`config.mk`:
```
export PLATFORM = ihp-sg13g2
export DESIGN_NAME = seq_mult_digit
export DESIGN_NICKNAME = d
export VERILOG_FILES = /design/src/rtl/mult_pkg.sv /design/src/rtl/mult_digit_pp.sv /design/src/rtl/seq_mult_digit.sv
export SDC_FILE = /design/constraint.sdc
export NUM_CORES = 1
export LEC_CHECK = 0
export BUFFER_PORTS_ARGS = -buffer_cell sg13g2_buf_2
export CAP_MARGIN = 20
export CORE_MARGIN = 25
export CORE_UTILIZATION = 50
export DETAILED_ROUTE_END_ITERATION = 10
export PLACE_DENSITY_LB_ADDON = 0.08
export REMOVE_ABC_BUFFERS = 1
export SETUP_SLACK_MARGIN = 0.05
export SLEW_MARGIN = 20
export SYNTH_ARGS = -nofsm -noshare
export SYNTH_HDL_FRONTEND = slang
export SYNTH_HIERARCHICAL = 1
export SYNTH_SLANG_ARGS = --single-unit
```
`constraint.sdc`:
```
create_clock -name clk -period 2.4 [get_ports clk]
set_input_delay 0 -clock clk [delete_from_list [all_inputs] [get_ports clk]]
set_output_delay 0 -clock clk [all_outputs]
set_load 0.03 [all_outputs]
```
`src/rtl/mult_pkg.sv`:
```
// rtl/mult_pkg.sv - shared state type and parameter helpers for the digit-serial multiplier family
package mult_pkg;

    typedef enum logic [1:0] {
        IDLE = 2'd0,
        RUN  = 2'd1,
        DONE = 2'd2
    } mult_state_t;

    function automatic int cc_of(input int n, input int d);
        return (d > 0) ? (n / d) : 1;
    endfunction

    function automatic bit params_ok(input int n, input int d);
        return (n >= 2) && (d >= 1) && (d <= n) && ((n % d) == 0);
    endfunction

endpackage

```
`src/rtl/mult_digit_pp.sv`:
```
// rtl/mult_digit_pp.sv - combinational N x D partial product; SEQ_MULT_SIGNED_EN selects the two's complement variant
module mult_digit_pp
    import mult_pkg::*;
#(
    parameter int N = 8,
    parameter int D = 2
) (
    input  logic [N-1:0]   a_i,
    input  logic [D-1:0]   digit_i,
`ifdef SEQ_MULT_SIGNED_EN
    input  logic           signed_digit_i,
`endif
    output logic [N+D-1:0] pp_o
);

`ifdef SEQ_MULT_SIGNED_EN
    logic                 digit_sign;
    logic signed [N+D-1:0] a_ext;
    logic signed [N+D-1:0] digit_ext;

    // Only the most significant digit of b carries negative weight.
    assign digit_sign = signed_digit_i & digit_i[D-1];
    assign a_ext      = {{D{a_i[N-1]}}, a_i};
    assign digit_ext  = {{N{digit_sign}}, digit_i};
    assign pp_o       = a_ext * digit_ext;
`else
    assign pp_o = (N+D)'(a_i) * (N+D)'(digit_i);
`endif

endmodule

```
`src/rtl/seq_mult_digit.sv`:
```
// rtl/seq_mult_digit.sv - digit-serial multiplier with valid/ready handshakes; SEQ_MULT_SIGNED_EN enables signed operands
module seq_mult_digit
    import mult_pkg::*;
#(
    parameter int N = 8,
    parameter int D = 2
) (
    input  logic           clk,
    input  logic           rst,
    input  logic           in_valid,
    output logic           in_ready,
    input  logic [N-1:0]   a,
    input  logic [N-1:0]   b,
    output logic           out_valid,
    input  logic           out_ready,
    output logic [2*N-1:0] c,
    output logic           busy
);

    localparam int CC = cc_of(N, D);
    localparam int CW = (CC > 1) ? $clog2(CC) : 1;

    if (!params_ok(N, D)) begin : g_bad_params
        $error("seq_mult_digit: N must be >= 2 and a multiple of D");
    end

    mult_state_t     state_q;
    logic [N-1:0]    a_q;
    logic [N-1:0]    b_q;
    logic [2*N-1:0]  acc_q;
    logic [2*N-1:0]  acc_d;
    logic [CW-1:0]   cnt_q;
    logic            in_ready_q;
    logic            out_valid_q;
    logic            busy_q;
    logic [2*N-1:0]  c_q;

    logic            last_digit;
    logic [N+D-1:0]  pp;
    logic [N+D-1:0]  hi_ext;
    logic [N+D-1:0]  sum;

    assign last_digit = (cnt_q == CW'(CC - 1));

    mult_digit_pp #(
        .N (N),
        .D (D)
    ) u_pp (
        .a_i            (a_q),
        .digit_i        (b_q[D-1:0]),
`ifdef SEQ_MULT_SIGNED_EN
        .signed_digit_i (last_digit),
`endif
        .pp_o           (pp)
    );

`ifdef SEQ_MULT_SIGNED_EN
    assign hi_ext = {{D{acc_q[2*N-1]}}, acc_q[2*N-1:N]};
`else
    assign hi_ext = {{D{1'b0}}, acc_q[2*N-1:N]};
`endif

    // The upper-half sum is N+D wide, so the shift below drops only finished low bits.
    assign sum   = pp + hi_ext;
    assign acc_d = (2*N)'({sum, acc_q[N-1:0]} >> D);

    always_ff @(posedge clk) begin
        if (!rst) begin
            state_q     <= IDLE;
            a_q         <= '0;
            b_q         <= '0;
            acc_q       <= '0;
            cnt_q       <= '0;
            in_ready_q  <= 1'b1;
            out_valid_q <= 1'b0;
            busy_q      <= 1'b0;
            c_q         <= '0;
        end else begin
            case (state_q)
                IDLE: begin
                    if (in_valid && in_ready_q) begin
                        a_q        <= a;
                        b_q        <= b;
                        acc_q      <= '0;
                        cnt_q      <= '0;
                        in_ready_q <= 1'b0;
                        busy_q     <= 1'b1;
                        state_q    <= RUN;
                    end
                end
                RUN: begin
                    acc_q <= acc_d;
                    b_q   <= b_q >> D;
                    cnt_q <= cnt_q + CW'(1);
                    if (last_digit) begin
                        c_q         <= acc_d;
                        out_valid_q <= 1'b1;
                        busy_q      <= 1'b0;
                        state_q     <= DONE;
                    end
                end
                DONE: begin
                    // No accept here even with out_ready high: IDLE must be revisited first.
                    if (out_ready) begin
                        out_valid_q <= 1'b0;
                        in_ready_q  <= 1'b1;
                        state_q     <= IDLE;
                    end
                end
                default: begin
                    state_q <= IDLE;
                end
            endcase
        end
    end

    assign in_ready  = in_ready_q;
    assign out_valid = out_valid_q;
    assign busy      = busy_q;
    assign c         = c_q;

endmodule

```
==> results.toml, run 1 <==
[outcome]
status = "finished, final reports clean"

[placed_design]
dpl.cell_count = 484
pre_cts_ws_ns = 0.400
dp_hpwl_um = 8010
gp_congestion = 0.461
io_buffers = 38

[clock_network]
cts_tree = "built"
clock_latency_ns = 0.24
post_cts_resized = 0
cts_buffer_depth = 2
htree_levels = 3
clk_pin_slew_ns = 0.06
cts_buffers = 9
cts_sinks = 53
cts_post_setup_buffers_inserted = 0
root_buffer = "buf_4"

[route]
vias = 2819
routedWlPerCell_um = 20.4
ant_nets = 0
first_pass_iters = 4
first_iter_violations = 225
drc = 0
drt_wl_total_um = 10400
viasPerCell = 5.55

[synth]
ys_ff_latch = 53
ys.flop_type = "dfrbpq_1"
synthTopCellsByArea = "dfrbpq_1 45%, a21oi_1 6.6%, nand2_1 6.4%, nor2_1 5.5%, xnor2_1 4.0%"
synth_cells = 388
seq_area_frac_synth = 0.447
synth.distinct_cells = 33
netlist.area_leader.share = 0.447
yosysTopAreaCell = "dfrbpq_1"
yosysWarnings = 4
synth_area_um2 = 5800
syn-mean-instance-area_um2 = 15.0

[setup_path]
cp_slowest_stage_delay_ns = 0.24
worstPathRequired_ns = 2.50
crit_type = "flip-flop to flip-flop"
worstPathArrival_ns = 2.15
crit_top_cell = "a22oi_1"
crit_chain = "buf_1, nand3_1, nand2b_1, a22oi_1, a21o_1, nor2_2, nor3_1, nand4_1, a21oi_2, a22oi_1, or2_1, a221oi_1"
worst_path_max_delay_cell = "dfrbpq_1"
rrSetupSlack_ns = 0.35
cp-start-kind = "flip-flop"
path_max_fanout = 6
endpoint_kind = "flip-flop"

[die]
nWellTaps = 0
core_um2 = 11300
start_util = 0.512
die_y_um = 158
die_w_um = 158
rows = 28
io_pins = 39
die-area_um2 = 24900

[run]
drv_cap = 0

[finish]
fillers = 645
layout-drive-gt1-share = 0.122
antenna_cells = 0
multi_input_area_um2 = 2860
regArea_um2 = 2600
final_cell_mix = "53 x dfrbpq_1, 53 x tiehi, 51 x nand2_1"
final_cells = 508
finalNetCount = 527
syn_to_final_growth_pct = 17.5

[timing]
timing.final.ws_setup_ns = 0.350
drv_slew = 0
drv_fanout = 0
clock-skew-final_ns = 0.00912
slew_headroom = 0.840
final.period_utilization = 0.854
final-setup-viol-count = 0
fmax_ghz = 0.488
worst_slew_pin_slew_ns = 0.400
rsz0062_at_grt = "no"
hold_viol_final = 0
period_needed_ns = 2.05
fin_tns_setup_ns = 0

[power_and_ir_drop]
vdd.ir_drop.worst_v = 0.00288
p_leak_uw = 0.306
p_per_area_nw_per_um2 = 261

[global_route]
grt_overflow = 0
grt_max_degree = 9
grt_pass1_wl_um = 17100
grt_pass1_vias = 2853
grt_antenna_before_repair = 0
grt.total_usage = 0.0595

[worst_hold_path]
hold_class = "input port to flip-flop"
## through the flow
step                      area [um2]   util  total power [uW]  hold WS (ns)
after floorplan                 5910      -              1380        0.0654
after global placement          6480  0.572              1440         0.169
after detailed placement        6480  0.572              1450         0.175
after CTS                       6820  0.602              1790        0.0304
after global routing            6820  0.602              1850        0.0284
final                           6820  0.602              1780        0.0490
## what timing repair did
action,in CTS,in global routing
hold buffers,12,0
hold endpoints to repair,14,0
endpoints found under the setup margin,0,0
## layout make-up
| class | count | area share |
|---|---|---|
| clock buffers | 9 | 0.0192 |
| clock inverters | 3 | 0.00239 |
| inverters | 12 | 0.00984 |
| multi-input cells | 298 | 0.420 |
| flip-flops and latches | 53 | 0.381 |
| tie cells | 53 | 0.0564 |
| repair buffers | 80 | 0.112 |
## worst max-delay path: cells and delay by family (launching register included)
kind,cells,cell delay (ns)
and+or+nand+nor,6,0.89
AOI/OAI and AO/OA,5,0.63
DFF,1,0.24
buffers and inverters,1,0.16
## registers in the layout, summed over array words and instances (netlist names)
name       cells
b_q            8
in_ready       1
a_q            8
state_q        2
out_valid      1
c             16
busy           1
acc_q         14
cnt_q          2
## per-layer routing
layer   routed length, um  global-route usage
Metal3               4320              0.0859
Metal2               5880               0.161
Metal4                156                   0
Metal5                  0                   0
## synthesized netlist by cell type (6+ instances only)
cell and instances:
xnor2_1 16, nand2_1 51, buf_1 14, inv_1 11, a21o_1 7, nor2b_1 6
a22oi_1 20, o21ai_1 18, nor3_1 12, mux2_1 7, nor2_1 44, nand3_1 12
a21oi_1 42, nand2b_1 14, a221oi_1 7, and2_1 12, dfrbpq_1 53, or2_1 7
## final timing paths
| kind | from | endpoint | depth (start not counted) |
|---|---|---|---|
| hold / removal | b[0] | b_q[0] | 4 |
| setup reg to reg | a_q[3] | acc_q[15] | 12 |
| hold reg to reg | c[3] | c[3] | 2 |
| setup / recovery | a_q[3] | acc_q[15] | 12 |
## cells by family after synthesis
group           count (synthesis)  synth area share
compound gates                 99             0.177
xor+xnor                       20            0.0500
buf+inv                        36            0.0585
flops                          53             0.447
mux                             7            0.0219
other cells                     1           0.00125
simple gates                  172             0.244
## where the power goes
part	total [uW]	switching (uW)	internal, uW
logic	196	114	82.0
registers	1250	19.1	1230
clock network	336	193	142
total	1780	326	1450
Note: power is estimated with default switching activity, not from simulation.
==> inputs of run 2 (changes only) <==
Clock period 2.4 ns to 2.6 ns, I/O delays scaled along.
==> run 2 against run 1 <==
  * Sequential share of layout area grew 0.061 points
  * Cell count shrank 0.20%
  * Global-route usage shrank 0.11 points
  * Non-clock buffer count shrank 1
  * Core utilization shrank 0.096 points
  * Combinational power shrank 9%
  * Design area shrank 0.16%
  * Clock power shrank 6.5%
  * Critical endpoint unchanged
==> results.toml, run 2 (synthesis gave the netlist of run 1 again) <==
[outcome]
status = "finished, final reports clean"

[global_route]
metal4_usage = 0
grt_overflow = 0
grt_pass1_vias = 2862
grt.total_usage = 0.0584
grt_max_degree = 9
metal2_usage = 0.154
use_metal3 = 0.0875
grt_antenna_before_repair = 0
grt_pass1_wl_um = 16900
grt.busiest_layer = "Metal2"

[setup_path]
worstPathRequired_ns = 2.69
cp-start-kind = "flip-flop"
crit_type = "flip-flop to flip-flop"
crit_chain = "buf_1, nand3_1, nand2b_1, a22oi_1, a21o_1, nor2_2, nor3_1, nand4_1, a21oi_2, a22oi_1, or2_1, a221oi_1"
endpoint_kind = "flip-flop"
worst_path_max_delay_cell = "dfrbpq_1"
cpLargestDelayFamily = "simple AND/OR/NAND/NOR gates"
worstPathArrival_ns = 2.17
path_max_fanout = 7
cp_slowest_stage_delay_ns = 0.24
crit_top_cell = "a22oi_1"
critPathBufInv = 1

[timing]
worst_slew_pin_slew_ns = 0.496
final-setup-viol-count = 0
fmax_ghz = 0.482
rsz0062_at_grt = "no"
period_needed_ns = 2.07
drv_fanout = 0
slew_headroom = 0.802
hold_viol_final = 0
clock-skew-final_ns = 0.0105
final.period_utilization = 0.798
drv_slew = 0
fin_tns_setup_ns = 0

[clock_network]
clock_latency_ns = 0.24
clk_pin_slew_ns = 0.06
cts_buffers = 9
cts_post_setup_buffers_inserted = 0
cts_tree = "built"
cts_sinks = 53
cts_buffer_depth = 2
htree_levels = 3
root_buffer = "buf_4"
post_cts_resized = 0

[finish]
antenna_cells = 0
final_cell_mix = "53 x dfrbpq_1, 53 x tiehi, 51 x nand2_1"
largest_register_ffs = 16
fin_area_um2 = 6810
layout-drive-gt1-share = 0.118
syn_to_final_growth_pct = 17.3
finalNetCount = 526

[run]
drv_cap = 0

[power_and_ir_drop]
p_leak_uw = 0.305
vdd.ir_drop.worst_v = 0.00982
p_per_area_nw_per_um2 = 241

[die]
start_util = 0.512
die-area_um2 = 24900
nWellTaps = 0
rows = 28
die_y_um = 158
die_w_um = 158
core_um2 = 11300
io_pins = 39

[placed_design]
gp_congestion = 0.462
placed_area_um2 = 6470
io_buffers = 38
dp_hpwl_um = 7950

[route]
first_pass_iters = 4
routedWlPerCell_um = 20.2
ant_nets = 0
vias = 2793
first_iter_violations = 165
viasPerCell = 5.51
drt_wl_total_um = 10200
drc = 0

[worst_hold_path]
hold_class = "input port to flip-flop"
-- run 2: changes by cell type in the layout (fill, tap and decap cells not counted), sizes merged --
cell,before,now
buf,77,76
-- run 2: timing repair --
| action | CTS | global route |
|---|---|---|
| endpoints found under the setup margin | 0 | 0 |
| hold buffers | 12 | 0 |
| hold endpoints to repair | 14 | 0 |
-- run 2: final timing paths --
| kind | startpoint | cells after the start | to | slack [ns] |
|---|---|---|---|---|
| min reg2reg | c[8] | 2 | c[8] | 0.30 |
| max reg2reg | b_q[0] | 12 | acc_q[15] | 0.53 |
| min | b[1] | 4 | b_q[1] | 0.05 |
| max | b_q[0] | 12 | acc_q[15] | 0.53 |
-- run 2: routing by layer --
metal / part of all wire / wire [um] / up-vias
Metal1: - / - / 1550
Metal2: 0.56 / 5730 / 1200
Metal4: 0.016 / 169 / 0
Metal3: 0.42 / 4350 / 43
Metal5: 0 / 0 / -
-- run 2: worst min-delay path, cell delays in order --
cell and delay, ns:
buf_2 0.06, mux2_1 0.11, nor2_1 0.06, nor3_1 0.04
-- run 2: layout make-up --
type | count | area [um2]
fill | 640 | 4520
multi-input combinational | 298 | 2860
clock inverter | 3 | 16.3
clock buffer | 9 | 131
tie | 53 | 385
sequential | 53 | 2600
inverter | 12 | 67.1
timing repair buffer | 79 | 753
-- run 2: stage by stage --
step / worst slack (ns) / hold WS, ns / total power [uW] / cells / util
2_1_floorplan: 0.852 / 0.0654 / 1280 / 416 / -
3_3_place_gp: 0.674 / 0.169 / 1330 / 483 / 0.571
3_5_place_dp: 0.536 / 0.175 / 1330 / 483 / 0.571
4_1_cts: 0.514 / 0.0415 / 1660 / 507 / 0.601
5_1_grt: 0.309 / 0.0344 / 1710 / 507 / 0.601
6_report: 0.526 / 0.0508 / 1640 / 507 / 0.601
-- run 2: report_power, final --
group	switching, uW	internal, uW	total, uW
Combinational	104	74.6	179
Clock	182	131	314
Sequential	17.3	1130	1150
Total	303	1340	1640
==> inputs of run 3 (changes only) <==
Clock period 2.6 ns to 1.91 ns, I/O delays scaled along.
==> run 3 against run 2 <==
  * Wire length rose by 3.9%
  * Die area unchanged
  * Clock power is 34% higher
  * Cell count increased by 3.7%
  * Design area grew 3.5%
  * Core utilization grew 2.1 points
  * Sequential power increased by 37%
  * Critical path depth increased by 1
  * Setup slack got worse by 0.46 ns
==> results.toml, run 3 (synthesis gave the netlist of run 1 again) <==
[timing]
final-setup-viol-count = 0
drv_fanout = 0
drv_slew = 0
slew_headroom = 0.866
timing.final.ws_setup_ns = 0.0676
final.period_utilization = 0.965
period_needed_ns = 1.84
worst_slew_pin_slew_ns = 0.335
rsz0062_at_grt = "yes"
hold_viol_final = 0
fmax_ghz = 0.543
clock-skew-final_ns = 0.00471

[finish]
syn_to_final_growth_pct = 21.4
finalNetCount = 545
final_cell_mix = "53 x tiehi, 49 x nand2_1, 47 x dfrbpq_1"
layout-drive-gt1-share = 0.165
final_common_cell = "tiehi"
antenna_cells = 0
largest_register_ffs = 16
final_cells = 526
fin_util = 0.622

[die]
rows = 28
io_pins = 39
die_y_um = 158
start_util = 0.512
core_um2 = 11300
die_w_um = 158
die-area_um2 = 24900
nWellTaps = 0

[setup_path]
crit_path_start = "b_q[0]"
r2r-start = "b_q[0]"
endpoint_kind = "flip-flop"
worstPathArrival_ns = 1.93
worstPathRequired_ns = 2.00
path_max_fanout = 7
cp-start-kind = "flip-flop"
crit_type = "flip-flop to flip-flop"

[route]
first_pass_iters = 4
first_iter_violations = 186
ant_nets = 0
drc = 0
drt_wl_total_um = 10700
viasPerCell = 5.61
metal2Wirelength_um = 6020
metal4WireLength_um = 280
dr_wl_metal3_um = 4350
vias = 2953
routedWlPerCell_um = 20.2

[clock_network]
htree_levels = 3
clock_latency_ns = 0.23
root_buffer = "buf_4"
cts_buffers = 9
cts_buffer_depth = 2
cts_sinks = 53
clk_pin_slew_ns = 0.05
cts_tree = "built"

[global_route]
grt_overflow = 0
grt_max_degree = 9
grt_pass1_wl_um = 17600
grt_pass1_vias = 2949
grt.total_usage = 0.0599
grt_antenna_before_repair = 0

[placed_design]
gp_congestion = 0.460
pre_cts_ws_ns = 0.0827
dpl.cell_count = 491
dp_hpwl_um = 8130
io_buffers = 38

[run]
drv_cap = 0

[power_and_ir_drop]
p_leak_uw = 0.296
total_power_uw = 2260
vdd.ir_drop.worst_v = 0.00354
p_per_area_nw_per_um2 = 320

[worst_hold_path]
worstHoldStart = "b[5]"
hold_class = "input port to flip-flop"

[outcome]
status = "finished, final reports clean"
run 3: cell count changes in the layout (fill, tap and decap cells not counted), moves of 2 or more:
cell	previous run	this run
buf_1	28	39
nand2_2	0	2
a21o_1	7	5
buf_8	0	2
a21o_2	1	3
and2_2	0	2
dfrbpq_2	0	6
dfrbpq_1	53	47
a21oi_1	42	39
nand2_1	51	49
a21oi_2	4	7
buf_2	39	45
and2_1	12	10
run 3: report_power, final:
part / switching (uW) / internal, uW / total [uW]
sequential: 28.2 / 1550 / 1570
clock: 243 / 179 / 422
combinational: 146 / 115 / 261
total: 417 / 1840 / 2260
run 3: final cells by class:
cell class | count | area (um2)
Clock buffer | 9 | 131
Multi-Input combinational cell | 298 | 2910
Inverter | 12 | 68.9
Clock inverter | 3 | 16.3
Tie cell | 53 | 385
Fill cell | 616 | 4280
Timing Repair Buffer | 98 | 934
Sequential cell | 53 | 2610
run 3: final timing paths:
kind                     to  slack, ns  depth (start not counted)
setup / recovery  acc_q[15]       0.07                         13
hold / removal       b_q[5]       0.06                          4
setup reg to reg  acc_q[15]       0.07                         13
hold reg to reg        c[7]       0.30                          2
run 3: per-stage QoR:
stage / instance area [um2] / setup TNS (ns) / hold slack (ns)
after floorplan: 5910 / 0 / 0.0654
after global placement: 6540 / 0 / 0.171
after detailed placement: 6540 / 0 / 0.176
after CTS: 6880 / 0 / 0.0386
after global routing: 7050 / -0.186 / 0.0304
final: 7050 / 0 / 0.0575
run 3: worst max-delay path, cell delays in order, from the launching register on:
cell and delay [ns]:
dfrbpq_2 0.23, buf_1 0.17, nand3b_1 0.11, a21oi_1 0.10
a221oi_1 0.07, nand3_1 0.10, buf_2 0.10, nand2_2 0.04
a221oi_1 0.22, or2_2 0.15, a21o_2 0.08, a22oi_1 0.08
or2_1 0.13, a221oi_1 0.12
run 3: timing repair:
action / in CTS / in global routing
hold buffers: 12 / 0
setup buffers: 0 / 11
hold endpoints to repair: 15 / 0
gates resized for setup: 0 / 26
setup endpoints to repair: 0 / 12
run 3: per-layer routing:
metal   vias up  share of wire  global-route usage
Metal1     1594              -                   -
Metal2     1314           0.56               0.159
Metal3       45           0.41              0.0886
Metal4        0          0.026                   0
Metal5        -              0                   0
